## src/rtl/bus_pkg.sv

```systemverilog
// Shared constants and helpers for the CPU data-bus receive path.
package bus_pkg;

    localparam int unsigned BUS_WIDTH     = 8;
    localparam int unsigned RX_FIFO_DEPTH = 4;

    // Smallest r with 2**r >= value; elaboration-time sizing only.
    function automatic int unsigned clog2(input int unsigned value);
        int unsigned r;
        r = 0;
        while ((64'd1 << r) < 64'(value)) begin
            r = r + 1;
        end
        return r;
    endfunction

endpackage

```

## src/rtl/bus_fifo_mem.sv

```systemverilog
// FIFO storage: one synchronous write port, one asynchronous read port.
module bus_fifo_mem
    import bus_pkg::*;
#(
    parameter int unsigned WIDTH = BUS_WIDTH,
    parameter int unsigned DEPTH = RX_FIFO_DEPTH,
    localparam int unsigned AW   = clog2(DEPTH)
) (
    input  logic             clk,
    input  logic             we,
    input  logic [AW-1:0]    waddr,
    input  logic [WIDTH-1:0] wdata,
    input  logic [AW-1:0]    raddr,
    output logic [WIDTH-1:0] rdata
);

    logic [WIDTH-1:0] mem [DEPTH];

    always_ff @(posedge clk) begin
        if (we) begin
            mem[waddr] <= wdata;
        end
    end

    assign rdata = mem[raddr];

endmodule

```

## src/rtl/bus_rx_fifo8.sv

```systemverilog
// Samples the shared CPU data bus on bus_load and queues bytes for a valid/ready consumer.
module bus_rx_fifo8
    import bus_pkg::*;
#(
    parameter int unsigned WIDTH = BUS_WIDTH,
    parameter int unsigned DEPTH = RX_FIFO_DEPTH,
    localparam int unsigned CW   = clog2(DEPTH + 1)
) (
    input  logic             clk,
    input  logic             rst_n,
    input  logic [WIDTH-1:0] bus_in,
    input  logic             bus_load,
    output logic [WIDTH-1:0] out_data,
    output logic             out_valid,
    input  logic             out_ready,
    output logic             full,
    output logic             empty,
    output logic [CW-1:0]    count,
    output logic             overflow,
    input  logic             ovf_clear
);

    localparam int unsigned AW = clog2(DEPTH);

    logic [AW-1:0] wr_ptr_q, rd_ptr_q;
    logic [AW-1:0] wr_ptr_inc, rd_ptr_inc;
    logic [CW-1:0] count_q;
    logic          overflow_q;
    logic          push, pop, drop;

    // Status comes only from the registered count, so no input reaches an output combinationally.
    assign empty     = (count_q == '0);
    assign full      = (count_q == CW'(DEPTH));
    assign out_valid = ~empty;
    assign count     = count_q;
    assign overflow  = overflow_q;

    assign pop  = out_valid & out_ready;
    assign push = bus_load & (~full | pop);
    assign drop = bus_load & full & ~pop;

    assign wr_ptr_inc = (wr_ptr_q == AW'(DEPTH - 1)) ? '0 : wr_ptr_q + AW'(1);
    assign rd_ptr_inc = (rd_ptr_q == AW'(DEPTH - 1)) ? '0 : rd_ptr_q + AW'(1);

    always_ff @(posedge clk) begin
        if (!rst_n) begin
            wr_ptr_q   <= '0;
            rd_ptr_q   <= '0;
            count_q    <= '0;
            overflow_q <= 1'b0;
        end else begin
            if (push) begin
                wr_ptr_q <= wr_ptr_inc;
            end
            if (pop) begin
                rd_ptr_q <= rd_ptr_inc;
            end
            if (push && !pop) begin
                count_q <= count_q + CW'(1);
            end else if (pop && !push) begin
                count_q <= count_q - CW'(1);
            end
            // A dropped load wins over a clear in the same cycle.
            if (drop) begin
                overflow_q <= 1'b1;
            end else if (ovf_clear) begin
                overflow_q <= 1'b0;
            end
        end
    end

    bus_fifo_mem #(
        .WIDTH(WIDTH),
        .DEPTH(DEPTH)
    ) u_mem (
        .clk  (clk),
        .we   (push & rst_n),
        .waddr(wr_ptr_q),
        .wdata(bus_in),
        .raddr(rd_ptr_q),
        .rdata(out_data)
    );

endmodule

```

## config.mk

```make
export PLATFORM = ihp-sg13g2
export DESIGN_NAME = bus_rx_fifo8
export DESIGN_NICKNAME = d
export VERILOG_FILES = /design/src/rtl/bus_pkg.sv /design/src/rtl/bus_fifo_mem.sv /design/src/rtl/bus_rx_fifo8.sv
export SDC_FILE = /design/constraint.sdc
export NUM_CORES = 1
export LEC_CHECK = 0
export CORE_MARGIN = 20
export CORE_UTILIZATION = 50
export CTS_CLUSTER_SIZE = 5
export DETAILED_ROUTE_END_ITERATION = 12
export DONT_BUFFER_PORTS = 1
export PLACE_DENSITY = 0.71
export SETUP_SLACK_MARGIN = 0.05
export SLEW_MARGIN = 40
export SYNTH_ARGS = -nofsm -noshare
export SYNTH_HDL_FRONTEND = slang
export SYNTH_SLANG_ARGS = --single-unit
export TNS_END_PERCENT = 30
```

## constraint.sdc

```tcl
create_clock -name clk -period 1.18 [get_ports clk]
set_input_delay 0.059 -clock clk [delete_from_list [all_inputs] [get_ports clk]]
set_output_delay 0.059 -clock clk [all_outputs]
set_load 0.01 [all_outputs]
```

After elaboration in Yosys (flattened, before gate mapping)
Memories as Yosys holds them, arrays and structs flattened. A register that Yosys moved wholly into a read port is not among the register bits.
Cells that the tools add are included.
- memories: 1
- register bits: 8
- RAM bits: 32
- output and inout bits: 15
- memory list (name ; words ; width ; rd ports ; clocked after Yosys merged registers in ; wr ports ; RTL line ; RTL):
    u_mem.mem ; 4 ; 8 ; 1 ; 1 ; 1 ; bus_fifo_mem.sv:17 ; logic [WIDTH-1:0] mem [DEPTH];
- add/subtract/negate cells: 4
- bitwise operators: 9
- reductions and logical operators: 7
- eq/ne operators: 3
- mux-type cells: 10
- operator list (cell ; count):
    $mux W2 ; 4
    $mux W3 ; 2
    $and A1 B1 Y1 ; 5
    $add A2 B1 Y2 const B ; 2
    $eq A2 B2 Y1 const B ; 2
    $mux W1 ; 4
    $reduce_bool A2 Y1 ; 2
    $add A3 B1 Y3 const B ; 1
    $eq A3 B3 Y1 const B ; 1
    $logic_not A3 Y1 ; 1
    $not A1 Y1 ; 3
    $sub A3 B1 Y3 const B ; 1
    $logic_and A1 B1 Y1 ; 2
    $logic_not A1 Y1 ; 2
    $or A1 B1 Y1 ; 1

Depth between registers and ports, before layout
Gate-level depths: netlist of run 1.
- depth after elaboration: 9
- mapped depth: 5

Hierarchy
A second synthesis of run 1 with hierarchy kept.
- cells, all modules: 136
- area total of the unflattened synthesis: 3411.0 sq um
- by module, submodules not included (module ; instances ; cells each ; area an instance (sq um)):
    bus_fifo_mem ; 1 ; 83 ; 2561.9
    bus_rx_fifo8 ; 1 ; 53 ; 849.1

Least setup slack after synthesis of run 1
No wires, ideal clock.
- kind: reg-to-reg
- start: register count_q[2] (netlist: count[2])
- end: memory u_mem.mem[0][0] in the netlist's numbering
- data required time: 1.058 ns
- buffers on the path: 0
- cell stages (with the launch flop): 5
- data arrival time: 1.014 ns
- clock period less this slack: 1.136 ns
- path slack: 0.044 ns
- cells stage by stage: dfrbpq_1 > nor2b_2 > and2_2 > nor4_2 > mux2_1
- cells in the longest elaborated chain, start to end: 8
- elaborated cells on any way between the ends: 10
- RTL lines (element ; RTL line ; RTL):
    start, declared ; bus_rx_fifo8.sv:27 ; logic [CW-1:0] count_q;
    start signal, assigned ; bus_rx_fifo8.sv:59 ; count_q <= count_q + CW'(1);
    start signal, assigned ; bus_rx_fifo8.sv:61 ; count_q <= count_q - CW'(1);
    $logic_not A3 Y1 ; bus_rx_fifo8.sv:32 ; assign empty = (count_q == '0);
    $not A1 Y1 ; bus_rx_fifo8.sv:34 ; assign out_valid = ~empty;
    $and A1 B1 Y1 ; bus_rx_fifo8.sv:38 ; assign pop = out_valid & out_ready;
    $or A1 B1 Y1 * ; bus_rx_fifo8.sv:39 ; assign push = bus_load & (~full | pop);
    $and A1 B1 Y1 * ; bus_rx_fifo8.sv:39 ;
    $and A1 B1 Y1 * ; bus_rx_fifo8.sv:77 ; .we (push & rst_n),
    $mux W1 * ; bus_fifo_mem.sv:20 ; if (we) begin
    $mux W1 (not written as such) * ; bus_fifo_mem.sv:21 ; mem[waddr] <= wdata;
    end, declared ; bus_fifo_mem.sv:17 ;
Mark *: on every way between the ends. The rest lies on a longest branch, timed or not.

Worst setup path after layout of run 1
- start: register count_q[0] (netlist: count[0])
- end: memory u_mem.mem[0][2] in the netlist's numbering
Same word-level chain as after synthesis.

==> flow_metrics.py, run 1 <==
metrics = {
    "synth": {
        "synth_ff_type": "dfrbpq_1",
        "synth_cell_type_count": 29,
        "syn_area_per_cell_um2": 25.06,
        "yosysSeqAreaShare_pct": 59.06,
        "yosysWarnings": 1,
        "syn_area_um2": 3484,
        "netlist_instances": 139,
        "ys_ff_latch": 42,
    },
    "clock_network": {
        "clkTransAtPathRegs_ns": 0.04,
        "cts_tree": "built",
        "cts_sinks": 42,
        "numCtsBuffers": 9,
        "clk_path_buf_depth": 2,
        "root_buffer": "buf_4",
        "h-tree-depth": 3,
        "clock_latency_ns": 0.23,
    },
    "routing": {
        "avgViaCountPerCell": 5.495,
        "vias": 1176,
        "wl_per_cell_um": 24.67,
        "drtPass1Iterations": 4,
        "ant_nets": 0,
        "wl_metal2_mm": 2.939,
        "wl_metal4_um": 55,
        "detail_route.wirelength_mm": 5.279,
        "drc_errors": 0,
        "wl_metal3_mm": 2.285,
        "drt_iter0_drc": 34,
    },
    "sta": {
        "slew_violations": 0,
        "hold_viol": 0,
        "clock.fmax_mhz": 926.7,
        "whs_ns": 0.01690,
        "grt_setup_unrepaired": "true",
        "min_period_over_period_pct": 91.45,
        "slew_headroom_pct": 89.68,
        "setup_violations": 0,
        "drv_fanout": 0,
        "final.setup.tns_ns": 0,
        "fin_skew_ns": 0.003585,
        "tightest_slew_ns": 0.2587,
        "min_period_ns": 1.079,
    },
    "critical_path": {
        "path_cells": "nor2_2 > and2_2 > nor4_2 > buf_1 > mux2_1",
        "crit_required_ns": 1.29,
        "cp-start-kind": "register",
        "cp_max_fo": 8,
        "path_delay_family": "simple AND/OR/NAND/NOR gates",
        "r2r-start": "count[0]",
        "reg2reg_to": "u_mem.mem[0][2]",
        "cp-end-kind": "register",
        "critPathMaxStageDelay_ns": 0.26,
        "cp_slowest_cell": "dfrbpq_1",
        "crit_cells": 5,
        "worst-path-buf-inv": 1,
        "r2r_cells": 5,
        "path_class": "register to register",
        "cp_data_arrival_time_ns": 1.19,
        "reg2reg_slack_ns": 0.10,
    },
    "final_layout": {
        "antennaDiodeCount": 0,
        "instances_no_fill": 214,
        "area_growth_pct": 20.94,
        "drive_gt1_share_pct": 8.411,
        "nNetsFinal": 223,
        "nFillCells": 323,
    },
    "die": {
        "fp.dieH_um": 123.5,
        "rows": 21,
        "io_pins": 28,
        "start_util_pct": 52.85,
        "coreArea_um2": 6592,
        "n_tap_cell": 0,
        "die_w_um": 123.5,
        "die_area_um2": 15240,
    },
    "outcome": {
        "status": "completed",
    },
    "power_and_ir_drop": {
        "ir_drop_mv": 4.669,
        "leakagePower_nw": 171.2,
        "finalPower_mw": 3.468,
        "p_per_area_nw_per_um2": 823.0,
    },
    "global_routing": {
        "grt_max_degree": 9,
        "overflow": 0,
        "grt.busiest_layer": "Metal2",
        "grt_pass1_vias": 1261,
        "grtUsageTotal_pct": 4.995,
        "grt_use_metal3_pct": 7.517,
        "antenna_found_initial": 0,
        "grt_pass1_wl_mm": 8.258,
        "grt_use_metal4_pct": 0,
        "grtUsagemetal2_pct": 13.16,
    },
    "hold_path": {
        "min_path_cells": 3,
        "hp-start": "out_ready",
        "min_path_type": "primary input to register",
        "whs_endpoint": "rd_ptr_q[1]",
    },
    "placed_design": {
        "io_buffers": 0,
        "post-place-cells": 189,
        "gp_congestion": 0.5124,
        "place_hpwl_mm": 4.100,
    },
    "flow_run": {
        "drv_cap": 0,
    },
}
-- per-stage QoR --
step	util, %	setup slack (ns)	area, um^2
floorplan	-	0.07128	3781
global placement	58.85	0.1166	3879
detailed placement	58.85	0.06045	3879
CTS	63.83	0.09374	4208
global route	63.91	0.04521	4213
finish	63.91	0.1009	4213
-- registers in the layout, indices dropped and copies added, names as in the netlist, named ones only --
name       flops
count          3
u_mem.mem     32
overflow       1
wr_ptr_q       2
rd_ptr_q       2
-- kinds of logic after synthesis --
| group | share of synthesized area (%) |
|---|---|
| AOI/OAI and AO/OA | 2.759 |
| xor gates and xnor gates | 1.667 |
| buffers and inverters | 1.615 |
| DFF | 59.06 |
| muxes | 25.42 |
| other | 0.2083 |
| and+or+nand+nor | 9.271 |
-- layout by cell type, fill, tap and decap left out, types with 2 or more instances in the layout --
cell type / n
inv_1: 11
buf_1: 10
tiehi: 42
buf_8: 2
nand3b_1: 2
o21ai_1: 2
mux2_1: 32
nor2b_1: 2
xor2_1: 3
dlygate4sd3_1: 10
mux4_1: 8
nor2_1: 7
a21oi_1: 6
nand3_1: 3
nand2_1: 7
dfrbpq_1: 42
buf_4: 10
-- repair_timing --
| item | in CTS | in global routing |
|---|---|---|
| gates resized for setup | 1 | 1 |
| setup buffers | 0 | 0 |
| endpoints found under the setup margin | 4 | 8 |
| pin swaps | 0 | 1 |
| endpoints found under the hold margin | 34 | 0 |
| hold buffers | 10 | 0 |
-- final cells by class --
cell class | instances | area, um^2 | area share (%)
sequential | 42 | 2058 | 48.84
multi-input combinational | 87 | 1363 | 32.34
tie | 42 | 304.8 | 7.235
timing repair buffer | 23 | 297.6 | 7.063
clock buffer | 9 | 130.6 | 3.101
clock inverter | 6 | 32.66 | 0.7752
inverter | 5 | 27.22 | 0.6460
-- layer usage --
layer / part of all wire (%) / vias up
Metal1: - / 649
Metal2: 56 / 511
Metal3: 43 / 16
Metal4: 1.0 / 0
Metal5: 0 / -
-- tightest hold or removal path: cells and delay by family --
family,cells,cell delay [ns]
xor+xnor,1,0.07
simple gates,2,0.08
-- power by group --
part           switching [mW]  internal (mW)  total (mW)
clock network           0.307          0.295       0.602
registers               0.114           2.34        2.46
logic                   0.142          0.265       0.407
total                   0.563           2.90        3.47
-- synthesized netlist by cell type (all sizes together) (2+ instances only) --
master / n / area share, %
dfrbpq: 42 / 59
mux2: 32 / 17
mux4: 8 / 8.8
nor2: 8 / 1.8
nand2: 7 / 1.5
a21oi: 6 / 1.6
inv: 5 / 0.78
buf: 4 / 0.83
nand3: 3 / 0.78
nor2b: 3 / 0.89
xor2: 3 / 1.3
and2: 2 / 0.57
nand3b: 2 / 0.73
nor3: 2 / 0.73
nor4: 2 / 0.94
o21ai: 2 / 0.52
-- how the worst max path moves through the flow --
stage / start / endpoint
final: count[0] / u_mem.mem[0][2]
after global placement: count[0] / u_mem.mem[2][6]
after floorplan: count[2] / u_mem.mem[0][0]
after detailed placement: count[0] / u_mem.mem[2][6]
after CTS: count[0] / u_mem.mem[2][6]
after global routing: count[0] / u_mem.mem[0][2]
No activity file was read; power rests on OpenSTA's default activity.
==> run 2, diff against run 1 <==
--- a/config.mk
+++ b/config.mk
@@ -6,11 +6,11 @@
 export NUM_CORES = 1
 export LEC_CHECK = 0
 export CORE_MARGIN = 20
-export CORE_UTILIZATION = 50
+export CORE_UTILIZATION = 55
 export CTS_CLUSTER_SIZE = 5
 export DETAILED_ROUTE_END_ITERATION = 12
 export DONT_BUFFER_PORTS = 1
-export PLACE_DENSITY = 0.71
+export PLACE_DENSITY = 0.77
 export SETUP_SLACK_MARGIN = 0.05
 export SLEW_MARGIN = 40
 export SYNTH_ARGS = -nofsm -noshare
==> run 2 against run 1 <==
  * Sequential cell count unchanged
  * First-iteration DRC count grew 97%
  * Setup slack better by 0.075 ns
  * Count of clock-buffer cells in the layout is the same
  * Final cell count fell by 0.93%
  * Largest cell class unchanged
  * Sequential power about the same
  * Clock power up 3.8%
  * Combinational power increased by 1%
  * Core utilization up 5.5 points
  * Largest power group unchanged
  * Highest routed layer is now Metal5
  * Die area fell by 6.2%
  * Non-clock buffer count decreased by 2
  * Via count rose by 1.4%
==> flow_metrics.py, run 2 (synthesis results as in run 1) <==
metrics = {
    "critical_path": {
        "cp-end-kind": "output port",
        "worst-path-buf-inv": 1,
        "r2r-start": "wr_ptr_q[0]",
        "reg2reg_to": "u_mem.mem[1][4]",
        "cp_data_arrival_time_ns": 0.95,
        "critPathMaxStageDelay_ns": 0.33,
        "path_class": "register to output port",
        "cp-start-kind": "register",
        "path_delay_family": "multiplexers",
        "reg2reg_slack_ns": 0.18,
        "crit_required_ns": 1.12,
        "cp_max_fo": 8,
        "cp_slowest_cell": "mux4_1",
        "r2r_cells": 5,
        "path_cells": "buf_2 > mux4_1",
    },
    "clock_network": {
        "cts_sinks": 42,
        "clock_latency_ns": 0.23,
        "h-tree-depth": 3,
        "root_buffer": "buf_4",
        "cts_tree": "built",
        "numCtsBuffers": 9,
        "clk_path_buf_depth": 2,
        "clkTransAtPathRegs_ns": 0.04,
        "postCtsSetupBuffers": 0,
    },
    "flow_run": {
        "drv_cap": 0,
    },
    "final_layout": {
        "regMostFlops": "u_mem.mem",
        "stdcell_area_um2": 4157,
        "fin_util_pct": 69.42,
        "largest_reg_flops": 32,
        "antennaDiodeCount": 0,
        "nNetsFinal": 221,
        "mostFrequentLayoutCells": "dfrbpq_1 (42), tiehi (42), mux2_1 (32)",
        "drive_gt1_share_pct": 8.962,
        "instances_no_fill": 212,
        "area_growth_pct": 19.32,
    },
    "routing": {
        "drc_errors": 0,
        "wl_per_cell_um": 25.95,
        "drt_iter0_drc": 67,
        "detail_route.wirelength_mm": 5.501,
        "wl_metal3_mm": 2.267,
        "wl_metal2_mm": 3.185,
        "top_layer_used": "Metal5",
        "avgViaCountPerCell": 5.623,
        "vias": 1192,
        "wl_metal4_um": 42,
        "ant_nets": 0,
        "drtPass1Iterations": 4,
    },
    "placed_design": {
        "io_buffers": 0,
        "place_area_um2": 3847,
        "gp_congestion": 0.4760,
        "place_hpwl_mm": 4.102,
        "post-place-cells": 188,
    },
    "global_routing": {
        "antenna_found_initial": 0,
        "grt_max_degree": 9,
        "grtUsageTotal_pct": 5.718,
        "overflow": 0,
        "grt_pass1_wl_mm": 8.596,
        "grt_pass1_vias": 1306,
    },
    "die": {
        "n_tap_cell": 0,
        "rows": 20,
        "coreArea_um2": 5988,
        "io_pins": 28,
        "die_area_um2": 14300,
        "fp.dieH_um": 119.6,
        "die_w_um": 119.6,
        "start_util_pct": 58.18,
    },
    "outcome": {
        "status": "completed",
    },
    "hold_path": {
        "hp-start": "ovf_clear",
        "min_path_type": "primary input to register",
        "whs_endpoint": "overflow",
        "min_path_cells": 3,
    },
    "sta": {
        "fin_skew_ns": 0.006748,
        "clock.fmax_mhz": 995.8,
        "grt_setup_unrepaired": "false",
        "slew_violations": 0,
        "min_period_ns": 1.004,
        "min_period_over_period_pct": 85.10,
        "hold_viol": 0,
        "setup_violations": 0,
        "slew_headroom_pct": 89.04,
        "tightest_slew_ns": 0.2748,
        "drv_fanout": 0,
        "final.setup.tns_ns": 0,
    },
    "power_and_ir_drop": {
        "leakagePower_nw": 141.4,
        "p_per_area_nw_per_um2": 840.2,
        "ir_drop_mv": 4.634,
        "finalPower_mw": 3.493,
    },
}
-- run 2: cell type report --
class                           count  area [um^2]
Sequential cell                    42         2058
Fill cell                         252         1831
Multi-Input combinational cell     87         1363
Tie cell                           42        304.8
Timing Repair Buffer               21        241.3
Clock buffer                        9        130.6
Clock inverter                      6        32.66
Inverter                            5        27.22
-- run 2: metal layers --
| metal | up-vias | GRT usage (%) |
|---|---|---|
| Metal1 | 643 | - |
| Metal2 | 537 | 15.73 |
| Metal3 | 10 | 8.148 |
| Metal4 | 2 | 0 |
| Metal5 | - | 0 |
-- run 2: tightest hold or removal path, stage by stage --
cell	delay, ns
inv_1	0.02
a22oi_1	0.08
nor2_1	0.04
-- run 2: timing repair --
item | in CTS | in global routing
hold buffers | 9 | 0
endpoints found under the hold margin | 33 | 0
gates resized for setup | 0 | 0
-- run 2: stage by stage --
stage | setup slack [ns] | hold slack [ns]
6_report | 0.1758 | 0.01747
5_1_grt | 0.07877 | 0.01563
4_1_cts | 0.1445 | 0.01334
3_5_place_dp | 0.1825 | 0.1908
3_3_place_gp | 0.2232 | 0.1796
2_1_floorplan | 0.07128 | 0.1679
-- run 2: how the worst max path moves through the flow --
stage,start,to,slack (ns),cells past startpoint
6_report,register,out_data[7],0.18,2
5_1_grt,wr_ptr_q[0],u_mem.mem[1][1],0.08,5
4_1_cts,register,out_data[7],0.14,2
3_5_place_dp,wr_ptr_q[0],u_mem.mem[1][1],0.18,5
3_3_place_gp,wr_ptr_q[0],u_mem.mem[1][1],0.22,5
2_1_floorplan,count[2],u_mem.mem[0][0],0.07,4
-- run 2: power breakdown --
| part | switching, mW | internal (mW) | total [mW] |
|---|---|---|---|
| Sequential | 0.113 | 2.34 | 2.46 |
| Clock | 0.330 | 0.295 | 0.625 |
| Combinational | 0.151 | 0.260 | 0.411 |
==> run 3, diff against run 2 <==
==> constraint.sdc (replaced) <==
create_clock -name clk -period 1.18 [get_ports clk]
set_input_delay 0.118 -clock clk [delete_from_list [all_inputs] [get_ports clk]]
set_output_delay 0.118 -clock clk [all_outputs]
set_load 0.01 [all_outputs]
==> run 3 against run 2 <==
  * Register-to-register slack about the same
  * Setup slack got worse by 0.059 ns
  * First-iteration DRC count decreased by 1.5%
  * Count of clock-buffer cells in the layout unchanged
  * Core utilization down 0.82 points
  * Maximum frequency shrank 5.6%
  * Clock skew is 0.00078 ns lower
  * Total power about the same
  * Final cell count down 1.4%
  * Sequential power about the same
  * Sequential share of layout area increased by 0.59 points
  * Highest routed layer is now Metal4
==> flow_metrics.py, run 3 (synthesis results as in run 1) <==
metrics = {
    "outcome": {
        "status": "completed",
    },
    "critical_path": {
        "cp-start-kind": "register",
        "r2r-start": "wr_ptr_q[0]",
        "reg2reg_slack_ns": 0.18,
        "path_class": "register to output port",
        "cp_data_arrival_time_ns": 0.95,
        "cp-end-kind": "output port",
        "cp_max_fo": 8,
        "r2r_cells": 5,
        "reg2reg_to": "u_mem.mem[1][4]",
        "crit_required_ns": 1.06,
    },
    "sta": {
        "tightest_slew_ns": 0.2739,
        "min_period_over_period_pct": 90.12,
        "final.setup.tns_ns": 0,
        "fin_skew_ns": 0.005964,
        "hold_viol": 0,
        "setup_violations": 0,
        "min_period_ns": 1.063,
        "grt_setup_unrepaired": "false",
        "slew_headroom_pct": 89.07,
        "slew_violations": 0,
        "drv_fanout": 0,
        "clock.fmax_mhz": 940.4,
    },
    "hold_path": {
        "hp-start": "bus_in[2]",
        "min_path_type": "primary input to register",
        "whs_endpoint": "u_mem.mem[3][2]",
        "min_path_cells": 1,
    },
    "global_routing": {
        "grt_max_degree": 9,
        "grt_pass1_wl_mm": 8.438,
        "grt_pass1_vias": 1256,
        "antenna_found_initial": 0,
        "grtUsageTotal_pct": 5.659,
        "grtUsagemetal2_pct": 15.19,
        "overflow": 0,
        "grt_use_metal3_pct": 8.350,
        "grt_use_metal4_pct": 0,
        "grt.busiest_layer": "Metal2",
    },
    "clock_network": {
        "postCtsSetupBuffers": 0,
        "cts_hold_buffers": 0,
        "clk_path_buf_depth": 2,
        "root_buffer": "buf_4",
        "clock_latency_ns": 0.23,
        "cts_sinks": 42,
        "numCtsBuffers": 9,
        "clkTransAtPathRegs_ns": 0.05,
        "cts_tree": "built",
        "ctsResizeCount": 0,
        "h-tree-depth": 3,
    },
    "final_layout": {
        "antennaDiodeCount": 0,
        "area_growth_pct": 17.92,
        "drive_gt1_share_pct": 9.091,
        "nNetsFinal": 218,
        "regMostFlops": "u_mem.mem",
        "largest_reg_flops": 32,
        "mostFrequentLayoutCells": "dfrbpq_1 (42), tiehi (42), mux2_1 (32)",
    },
    "die": {
        "start_util_pct": 58.18,
        "io_pins": 28,
        "rows": 20,
        "die_area_um2": 14300,
        "n_tap_cell": 0,
        "fp.dieH_um": 119.6,
        "coreArea_um2": 5988,
        "die_w_um": 119.6,
    },
    "routing": {
        "ant_nets": 0,
        "drt_iter0_drc": 66,
        "drtPass1Iterations": 4,
        "detail_route.wirelength_mm": 5.540,
        "avgViaCountPerCell": 5.627,
        "wl_per_cell_um": 26.51,
        "vias": 1176,
        "drc_errors": 0,
    },
    "power_and_ir_drop": {
        "ir_drop_mv": 3.292,
        "finalPower_mw": 3.491,
        "p_per_area_nw_per_um2": 849.9,
        "leakagePower_nw": 142.6,
    },
    "placed_design": {
        "io_buffers": 0,
        "gp_congestion": 0.4759,
        "place_hpwl_mm": 4.112,
    },
    "flow_run": {
        "drv_cap": 0,
    },
}
## run 3: per-layer routing
layer   share of wire [%]  wire length [um]
Metal5                  0                 0
Metal4               0.70                39
Metal3                 41              2278
Metal2                 58              3222
## run 3: worst max-delay path by stage
stage,endpoint,cells after the start
global route,out_valid,4
detailed placement,u_mem.mem[1][1],5
global placement,u_mem.mem[1][1],5
floorplan,u_mem.mem[0][0],4
CTS,out_data[7],2
finish,out_data[7],2
## run 3: critical path: stages, from the launching register on
cell	delay, ns
dfrbpq_1	0.18
buf_2	0.21
mux4_1	0.33
## run 3: cell type report
type	instances	area, um^2
Sequential cell	42	2058
Fill cell	265	1880
Multi-Input combinational cell	87	1363
Clock inverter	6	32.66
Clock buffer	9	130.6
Inverter	5	27.22
Timing Repair Buffer	18	192.3
Tie cell	42	304.8
## run 3: stage by stage
step / hold WS, ns / worst slack, ns / cell area (um^2) / std cells / utilization (%)
finish: 0.01398 / 0.1166 / 4108 / 209 / 68.61
global route: 0.0003103 / 0.06084 / 4108 / 209 / 68.61
CTS: 0.005706 / 0.09268 / 4010 / 203 / 66.97
detailed placement: 0.2498 / 0.1952 / 3847 / 188 / 64.24
global placement: 0.2387 / 0.2232 / 3847 / 188 / 64.24
floorplan: 0.2269 / 0.07128 / 3781 / 180 / -
## run 3: power breakdown
part	switching, mW	internal (mW)
Clock	0.338	0.296
Combinational	0.148	0.255
Sequential	0.112	2.34
Total	0.598	2.89
